===== src/rtl/pc_sched_pkg.sv =====
// pc_sched_pkg: shared types and defaults for the multi-context PC scheduler.
// Holds the scheduler state encoding, default geometry constants and the
// helper that derives the context-id width from the context count.
package pc_sched_pkg;

  typedef enum logic {
    IDLE = 1'b0,
    RUN  = 1'b1
  } sched_state_t;

  localparam int unsigned PC_ADDR_W  = 32;
  localparam int unsigned PC_NUM_CTX = 4;
  localparam int unsigned PC_QUANTUM = 10;

  // Context-id width; a single-context build still needs one bit of id.
  function automatic int unsigned ctx_w_f(input int unsigned n);
    return (n < 2) ? 1 : $clog2(n);
  endfunction

endpackage


===== src/rtl/rr_ctx_pick.sv =====
// rr_ctx_pick: combinational round-robin picker over the active-context mask.
// Searches upward from cur_id_i+1 with wrap; when excl_cur_i is set the
// current context itself is never returned (the search stops one short).
module rr_ctx_pick
  import pc_sched_pkg::*;
#(
  parameter int unsigned NUM_CTX = PC_NUM_CTX,
  parameter int unsigned CTX_W   = ctx_w_f(PC_NUM_CTX)
) (
  input  logic [NUM_CTX-1:0] active_i,
  input  logic [CTX_W-1:0]   cur_id_i,
  input  logic               excl_cur_i,
  output logic [CTX_W-1:0]   nxt_id_o,
  output logic               found_o
);

  // First active context after cur_id_i in wrap-around order.
  always_comb begin
    int unsigned idx;
    idx      = 0;
    nxt_id_o = '0;
    found_o  = 1'b0;
    for (int unsigned k = 1; k <= NUM_CTX; k++) begin
      idx = 32'(cur_id_i) + k;
      if (idx >= NUM_CTX) begin
        idx = idx - NUM_CTX;
      end
      if (!found_o && active_i[idx[CTX_W-1:0]] &&
          !(excl_cur_i && (k == NUM_CTX))) begin
        found_o  = 1'b1;
        nxt_id_o = idx[CTX_W-1:0];
      end
    end
  end

endmodule


===== src/rtl/pc_context_sched.sv =====
// pc_context_sched: multi-context program counter with round-robin
// time-slice preemption. One saved PC per hardware context; the running
// context is swapped on quantum expiry or when it leaves its program.
// Optional macro PC_SCHED_STALL_SWITCH_EN: a stall in RUN with another
// context active is treated as a quantum expiry (the stalled PC is saved).
module pc_context_sched
  import pc_sched_pkg::*;
#(
  parameter  int unsigned ADDR_W  = PC_ADDR_W,
  parameter  int unsigned NUM_CTX = PC_NUM_CTX,
  parameter  int unsigned QUANTUM = PC_QUANTUM,
  localparam int unsigned CTX_W   = ctx_w_f(NUM_CTX),
  localparam int unsigned SC_W    = $clog2(QUANTUM + 1)
) (
  input  logic              CLK,
  input  logic              reset,
  input  logic              stall,
  input  logic [ADDR_W-1:0] next_addr,
  input  logic              in_program,
  input  logic              ctx_load,
  input  logic [CTX_W-1:0]  ctx_load_id,
  input  logic [ADDR_W-1:0] ctx_load_addr,
  output logic [ADDR_W-1:0] pc_out,
  output logic [CTX_W-1:0]  ctx_id,
  output logic              ctx_switch,
  output logic              running,
  output logic [SC_W-1:0]   slice_count
);

  sched_state_t      state_q;
  logic [ADDR_W-1:0] pc_q;
  logic [CTX_W-1:0]  id_q;
  logic              sw_q;
  logic              run_q;
  logic [SC_W-1:0]   sc_q;
  logic [ADDR_W-1:0] save_q [NUM_CTX];
  logic [NUM_CTX-1:0] active_q;

  logic [CTX_W-1:0]  pick_cur;
  logic              pick_excl;
  logic [CTX_W-1:0]  pick_id;
  logic              pick_found;

  logic              load_ok;
  logic              slice_end;
  logic              stall_hold;
  logic              stall_swap;
  logic              retire_go;

  // In IDLE search from NUM_CTX-1 so the lowest-numbered active context
  // wins; in RUN search after the running context and skip it.
  always_comb begin
    pick_cur  = (state_q == IDLE) ? CTX_W'(NUM_CTX - 1) : id_q;
    pick_excl = (state_q == RUN);
  end

  rr_ctx_pick #(
    .NUM_CTX (NUM_CTX),
    .CTX_W   (CTX_W)
  ) u_pick (
    .active_i   (active_q),
    .cur_id_i   (pick_cur),
    .excl_cur_i (pick_excl),
    .nxt_id_o   (pick_id),
    .found_o    (pick_found)
  );

  // Load acceptance and slice-end detection.
  always_comb begin
    load_ok   = ctx_load && (32'(ctx_load_id) < NUM_CTX) &&
                !((state_q == RUN) && (ctx_load_id == id_q));
    slice_end = (sc_q == SC_W'(QUANTUM - 1));
  end

  // Stall handling: retire outranks the stall-switch, but a plain stall
  // freezes everything including retire.
`ifdef PC_SCHED_STALL_SWITCH_EN
  always_comb begin
    retire_go  = !in_program;
    stall_swap = stall && in_program && pick_found;
    stall_hold = stall && in_program && !pick_found;
  end
`else
  always_comb begin
    retire_go  = !stall && !in_program;
    stall_swap = 1'b0;
    stall_hold = stall;
  end
`endif

  // Scheduler FSM, saved-PC file and all registered outputs.
  always_ff @(posedge CLK or posedge reset) begin
    if (reset) begin
      state_q  <= IDLE;
      pc_q     <= '0;
      id_q     <= '0;
      sw_q     <= 1'b0;
      run_q    <= 1'b0;
      sc_q     <= '0;
      active_q <= '0;
      for (int unsigned i = 0; i < NUM_CTX; i++) begin
        save_q[i] <= '0;
      end
    end else begin
      sw_q <= 1'b0;
      unique case (state_q)
        IDLE: begin
          if (pick_found) begin
            pc_q    <= save_q[pick_id];
            id_q    <= pick_id;
            sc_q    <= '0;
            sw_q    <= 1'b1;
            run_q   <= 1'b1;
            state_q <= RUN;
          end
        end
        RUN: begin
          if (stall_hold) begin
            // frozen; only loads below may take effect
          end else if (stall_swap) begin
            save_q[id_q] <= pc_q;
            pc_q         <= save_q[pick_id];
            id_q         <= pick_id;
            sc_q         <= '0;
            sw_q         <= 1'b1;
          end else if (retire_go) begin
            active_q[id_q] <= 1'b0;
            sc_q           <= '0;
            if (pick_found) begin
              pc_q <= save_q[pick_id];
              id_q <= pick_id;
              sw_q <= 1'b1;
            end else begin
              state_q <= IDLE;
              run_q   <= 1'b0;
            end
          end else if (slice_end) begin
            sc_q <= '0;
            if (pick_found) begin
              save_q[id_q] <= next_addr;
              pc_q         <= save_q[pick_id];
              id_q         <= pick_id;
              sw_q         <= 1'b1;
            end else begin
              pc_q <= next_addr;
            end
          end else begin
            pc_q <= next_addr;
            sc_q <= sc_q + SC_W'(1);
          end
        end
        default: state_q <= IDLE;
      endcase
      // A load never targets the running context in RUN, so it cannot
      // collide with the save/active updates made above.
      if (load_ok) begin
        save_q[ctx_load_id]   <= ctx_load_addr;
        active_q[ctx_load_id] <= 1'b1;
      end
    end
  end

  assign pc_out      = pc_q;
  assign ctx_id      = id_q;
  assign ctx_switch  = sw_q;
  assign running     = run_q;
  assign slice_count = sc_q;

endmodule


===== config.mk =====
export PLATFORM = asap7
export DESIGN_NAME = pc_context_sched
export DESIGN_NICKNAME = d
export VERILOG_FILES = /design/src/rtl/pc_sched_pkg.sv /design/src/rtl/rr_ctx_pick.sv /design/src/rtl/pc_context_sched.sv
export SDC_FILE = /design/constraint.sdc
export NUM_CORES = 1
export LEC_CHECK = 0
export BUFFER_PORTS_ARGS = -buffer_cell BUFx2_ASAP7_75t_R
export CORE_MARGIN = 0.5
export CORE_UTILIZATION = 25
export CORNER = BC
export CTS_BUF_LIST = BUFx4_ASAP7_75t_R
export CTS_CLUSTER_SIZE = 16
export DETAILED_ROUTE_END_ITERATION = 16
export PLACE_DENSITY_LB_ADDON = 0.15
export SYNTH_ARGS = -nofsm -noshare
export SYNTH_HDL_FRONTEND = slang
export SYNTH_SLANG_ARGS = --single-unit

===== constraint.sdc =====
# times in ps, capacitances in fF
create_clock -name CLK -period 780 [get_ports CLK]
set_input_delay 78 -clock CLK [delete_from_list [all_inputs] [get_ports CLK]]
set_output_delay 78 -clock CLK [all_outputs]
set_load 5 [all_outputs]

==> run_results.csv, run 1 <==
group,metric,value,unit
status,status,"completed",
setup_path,cp.arrival,541,ps
cts,cts_hold_repair.buffers,0,
cells_and_area,utilization,0.283,
setup_path,ff2ff_path_depth,8,
worst_hold_path,hp-start,"ctx_load_addr[27]",
placement,place.port_buffers,110,
worst_hold_path,hold_class,"in2reg",
placement,hpwlAfterDp,2650,microns
cells_and_area,n_antenna_cell,0,
setup_path,r2r_end,"pc_out[13]",
timing,timing.final.crit_period,483,ps
cells_and_area,syn_to_final_growth,12.1,%
die,die_h,26.0,microns
power_and_ir_drop,p_total,1.92,mW
cells_and_area,nNetsFinal,1488,
drt,drtIter0Drc,185,
cts,cts_max_level,4,
die,coreArea,620,sq um
setup_path,cp_cell_sequence,"INVx1 > AND4x1 > AOI221x1 > AND4x1 > OR4x2 > BUFx6f > OA211x2 > OR3x1",
drt,via_per_inst,7.21,
timing,rsz0062_at_grt,"no",
drt,drc,0,
die,start_util,0.253,
timing,maxSlewViolCount,0,
cts,cts_buffers,17,
global_routing,grt_max_degree,71,
drt,ant_nets,0,
cts,cts_resized,0,
cts,clk_pin_slew,21,ps
cts,postCtsSetupBuffers,0,
placement,pre_cts_ws,328,ps
die,num_rows,92,
die,fp.dieW,26.0,microns
drt,first_pass_iters,4,
drt,wl_per_cell,2.68,microns
setup_path,critPathLaunchType,"flop",
cells_and_area,num-fill-cells,2942,
logic_synthesis,synth_area_per_cell,0.132,sq um
cts,clock-sinks,173,
setup_path,endpoint_kind,"flop",
worst_hold_path,hold_end,"save_q[59]",
cts,cts_max_path_buffers,2,
cts,cts_tree,"built",
global_routing,grtUsageTotal,0.0783,
timing,max_freq,2070,MHz
timing,slew_headroom,0.249,
setup_path,crit_fanout,54,
power_and_ir_drop,ir_worst_vdd,4.03,mV
timing,layout_setup_ws,297,ps
drt,vias,11600,
drt,drt_wl_total,4320,microns
die,io_pins,111,
setup_path,crit_type,"reg2reg",
timing,finalHoldViolations,0,
global_routing,grt_pass1_wl,6360,microns
setup_path,cpMaxStageDelayCell,"OR4x2",
die,dieArea,677,sq um
timing,fin_crit_sh,0.619,
power_and_ir_drop,p_leak,92.7,nW
power_and_ir_drop,cellPowerDensity,10900,nW/um^2
timing,tightestPinTransition,240,ps
logic_synthesis,ys_types,36,
timing,whs,32.5,ps
logic_synthesis,yosysWarnings,1,
cts,cts-root-buf,"BUFx4",
timing,fin_setup_tns,0,ps
worst_hold_path,hold-path-cell-count,3,
cells_and_area,drive_gt1_frac,0.333,
setup_path,reg2reg_slack,297,ps
setup_path,cp_common_cell,"AND4x1",
timing,setup_violations,0,
setup_path,slowest_delay,85,ps
placement,gp_congestion,0.518,
job,maxCapViolCount,0,
cts,clock_latency,62,ps
timing,skew,3.46,ps
global_routing,grt_pass1_vias,10600,
logic_synthesis,seq_area_frac_synth,0.419,
logic_synthesis,syn_area,156,sq um
logic_synthesis,ys_ff_latch,173,
setup_path,reg2reg_from,"pick_excl",
setup_path,cp.required,838,ps
logic_synthesis,synthCells,1188,
cells_and_area,mostFrequentLayoutCells,"DFFASRHQNx1 (173), TIEHIx1 (173), NAND2x1 (160), INVx1 (115), NOR2x1 (111)",
global_routing,overflow,0,
cell families after synthesis:
| logic type | Yosys count | share of synthesized area |
|---|---|---|
| XOR/XNOR | 1 | 0.00102 |
| buffers and inverters | 202 | 0.0754 |
| other | 1 | 0.000280 |
| AO/OA/AOI/OAI | 332 | 0.232 |
| AND/OR/NAND/NOR | 479 | 0.272 |
| flip-flops | 173 | 0.419 |
routing by layer:
metal / GRT usage / up-vias / routed length (microns)
M7: 0 / - / 0
M6: 0 / 0 / 0
M5: 0.0194 / 0 / 103
M4: 0.0224 / 91 / 258
M3: 0.153 / 501 / 2070
M2: 0.189 / 6807 / 1880
M1: - / 4231 / -
power by group:
group / switching, mW / leakage [nW] / internal (mW)
registers: 0.125 / 21.1 / 0.579
logic: 0.539 / 69.5 / 0.485
clock network: 0.122 / 2.02 / 0.0692
synthesized netlist by cell type:
cell type    number  area (sq um)
DFFASRHQNx1     173          65.6
NAND2x1         160          14.0
INVx1           116          5.07
NOR2x1          111          9.71
OA21x2          101          10.3
AO21x1           88          7.70
OA211x2          86          10.0
BUFx2            76          5.54
OR2x2            72          6.30
OR3x1            65          5.69
AND2x2           43          3.76
AO22x1           32          4.20
AND3x1            9         0.787
AND4x1            6         0.612
AOI21x1           6         0.700
BUFx6f            5         0.729
AO31x2            4         0.933
AOI221x1          4         0.816
OAI21x1           4         0.467
BUFx3             3         0.262
NAND3x1           3         0.481
OR4x1             3         0.306
OR5x1             3         0.350
AND2x4            2         0.292
OA31x2            2         0.437
AO221x1           1         0.146
AO32x1            1         0.117
AOI211x1          1         0.175
INVx4             1        0.0875
INVx5             1         0.102
NOR2x2            1         0.146
NOR3x1            1         0.160
OA22x2            1         0.146
OAI22x1           1         0.146
TIEHIx1           1        0.0437
XOR2x2            1         0.160
per-stage QoR:
stage	cells	cell area [sq um]
final	1614	175
after global routing	1614	175
after CTS	1614	175
after detailed placement	1582	173
after global placement	1581	172
after floorplan	1360	164
area by class of cell:
class	count	area [sq um]	area share
tie	173	7.57	0.0431
tap	184	5.37	0.0306
clock buffer	21	2.14	0.0122
multi-input combinational	812	79.4	0.453
sequential	173	65.6	0.374
clock inverter	11	0.700	0.00399
timing repair buffer	122	9.39	0.0535
inverter	118	5.29	0.0302
state kept, by name, indices dropped and copies added, names as in the netlist:
signal and cells:
pick_excl 1, ctx_switch 1, ctx_id 2, running 1
pc_out 32, save_q 128, active_q 4, slice_count 4
worst max-delay path by stage:
stage                         start           to  slack (ps)  cells past startpoint
after floorplan               reset  active_q[0]         376                      1
after global placement    pick_excl   pc_out[13]         334                      8
after detailed placement  pick_excl   pc_out[13]         328                      8
after CTS                 pick_excl   pc_out[13]         324                      8
after global routing      pick_excl   pc_out[16]         288                      8
final                     pick_excl   pc_out[13]         297                      8
worst max-delay path, delay by kind of cell (launching register included):
family / cells / cell delay, ps
AOI/OAI and AO/OA: 2 / 70
buffers and inverters: 2 / 101
DFF: 1 / 80
and+or+nand+nor: 4 / 163
No activity file was read; power rests on OpenSTA's default activity.
==> run 2, diff against run 1 <==
==> constraint.sdc (replaced) <==
# times in ps, capacitances in fF
create_clock -name CLK -period 450 [get_ports CLK]
set_input_delay 45 -clock CLK [delete_from_list [all_inputs] [get_ports CLK]]
set_output_delay 45 -clock CLK [all_outputs]
set_load 5 [all_outputs]
==> run 2 against run 1 <==
Compared with the run above: final cell count is 3.0% higher; non-clock buffer count is 50 higher; largest cell class unchanged; sequential cell count stayed put; register-to-register slack worse by 230 ps.
==> run_results.csv, run 2 (synthesized netlist as in run 1, its figures left out) <==
group,metric,value,unit
die,coreArea,620,sq um
job,maxCapViolCount,0,
cts,clock_latency,63,ps
timing,tightestPinTransition,259,ps
setup_path,reg2reg_from,"ctx_id[0]",
drt,vias,11900,
die,num_rows,92,
power_and_ir_drop,pwr-share-comb,0.540,
drt,wl_per_cell,2.68,microns
timing,fin_crit_sh,0.845,
die,die_h,26.0,microns
setup_path,endpoint_kind,"flop",
setup_path,crit_type,"reg2reg",
cells_and_area,drive_gt1_frac,0.355,
die,dieArea,677,sq um
placement,place.port_buffers,110,
cells_and_area,largest_reg_flops,128,
power_and_ir_drop,p_seq_frac,0.364,
setup_path,crit_fanout,61,
timing,setup_violations,0,
timing,timing.final.crit_period,380,ps
worst_hold_path,hold_class,"in2reg",
cells_and_area,num-fill-cells,2981,
power_and_ir_drop,power.switching,1.38,mW
cells_and_area,multi_input_area,79.4,sq um
status,status,"completed",
power_and_ir_drop,cellPowerDensity,18600,nW/um^2
cells_and_area,seq_area,65.6,sq um
setup_path,worstSetupEndpoint,"pc_out[14]",
power_and_ir_drop,p_total,3.34,mW
drt,ant_nets,0,
die,start_util,0.253,
power_and_ir_drop,switching_share,0.412,
power_and_ir_drop,ir_worst_vdd,7.07,mV
cells_and_area,syn_to_final_growth,14.8,%
global_routing,grt_pass1_wl,6510,microns
setup_path,critPathLaunchType,"flop",
timing,max_freq,2630,MHz
cells_and_area,mostFrequentLayoutCells,"DFFASRHQNx1 (173), TIEHIx1 (173), NAND2x1 (160), BUFx2 (142), INVx1 (115)",
setup_path,critPathLaunch,"ctx_id[0]",
drt,drc,0,
timing,finalHoldViolations,0,
setup_path,cp.required,507,ps
cts,clk_pin_slew,21,ps
drt,drt_wl_total,4460,microns
global_routing,grt_pass1_vias,10900,
global_routing,grt_max_degree,62,
power_and_ir_drop,p_leak,96.7,nW
cts,clock-sinks,173,
global_routing,grtUsageTotal,0.0804,
cts,cts_buffers,17,
die,io_pins,111,
cells_and_area,top_register,"save_q",
timing,fin_setup_tns,0,ps
global_routing,overflow,0,
drt,first_pass_iters,7,
setup_path,r2r_end,"pc_out[14]",
placement,hpwlAfterDp,2820,microns
placement,placed_area,175,sq um
setup_path,ff2ff_path_depth,9,
drt,via_per_inst,7.19,
cts,cts_max_level,4,
cts,cts_max_path_buffers,2,
timing,rsz0062_at_grt,"no",
cells_and_area,finalInstanceArea,180,sq um
cells_and_area,n_antenna_cell,0,
cts,cts_tree,"built",
power_and_ir_drop,intPower,1.96,mW
timing,skew,4.95,ps
power_and_ir_drop,p_clk_frac,0.096,
die,fp.dieW,26.0,microns
timing,slew_headroom,0.190,
setup_path,cp.arrival,437,ps
drt,drtIter0Drc,248,
cells_and_area,nNetsFinal,1538,
timing,maxSlewViolCount,0,
setup_path,reg2reg_slack,70,ps
placement,gp_congestion,0.538,
cts,cts-root-buf,"BUFx4",
[run 2: cell count changes in the layout (fill, tap and decap cells not counted), sizes merged]
cell  previous run  this run
BUF            143       191
[run 2: per-stage QoR]
stage	hold slack [ps]	instances	setup WS, ps	util
after floorplan	40.4	1360	79.3	-
after global placement	43.3	1599	89.4	0.281
after detailed placement	42.7	1600	88.3	0.282
after CTS	1.34	1662	85.0	0.290
after global routing	1.10	1662	60.3	0.290
final	8.30	1662	69.6	0.290
[run 2: how the worst min path moves through the flow]
stage,startpoint,endpoint,slack (ps),depth (start not counted)
CTS,next_addr[27],pc_out[27],1,3
finish,next_addr[27],pc_out[27],8,3
floorplan,active_q[0],active_q[0],40,1
global placement,slice_count[3],slice_count[3],43,1
detailed placement,slice_count[3],slice_count[3],43,1
global route,next_addr[26],pc_out[26],1,3
[run 2: cell type report]
class,instances,area share
Multi-Input combinational cell,812,0.442
Inverter,118,0.0295
Clock buffer,19,0.0108
Sequential cell,173,0.365
Tie cell,173,0.0421
Timing Repair Buffer,172,0.0771
Clock inverter,11,0.00381
Tap cell,184,0.0299
[run 2: power groups by stage]
stage	Clock [mW]	Sequential [mW]	Combinational (mW)
5_1_grt	0.348	1.23	1.90
2_1_floorplan	0	1.20	1.58
4_1_cts	0.331	1.22	1.81
3_5_place_dp	0	1.23	1.80
3_3_place_gp	0	1.24	1.80
6_report	0.321	1.22	1.80
[run 2: critical path, stage by stage (launching register included)]
cell,delay [ps]
DFFASRHQNx1,79
BUFx3,32
XOR2x2,27
NAND2x1,15
OR3x1,26
AND4x1,14
OR4x2,45
BUFx6f,32
OA211x2,45
OR3x1,21
[run 2: routing by layer]
metal | share of wire | global-route usage | wire length, microns
M6 | 0 | 0 | 0
M4 | 0.057 | 0.0156 | 255
M2 | 0.44 | 0.194 | 1940
M5 | 0.028 | 0.0237 | 125
M3 | 0.48 | 0.160 | 2140
M7 | 0 | 0 | 0
[run 2: what timing repair did]
item                                    4_1_cts  5_1_grt
endpoints found under the hold margin       128        0
hold buffers                                 32        0
setup buffers                                 0        0
endpoints found under the setup margin        0        0
gates resized for setup                       0        0
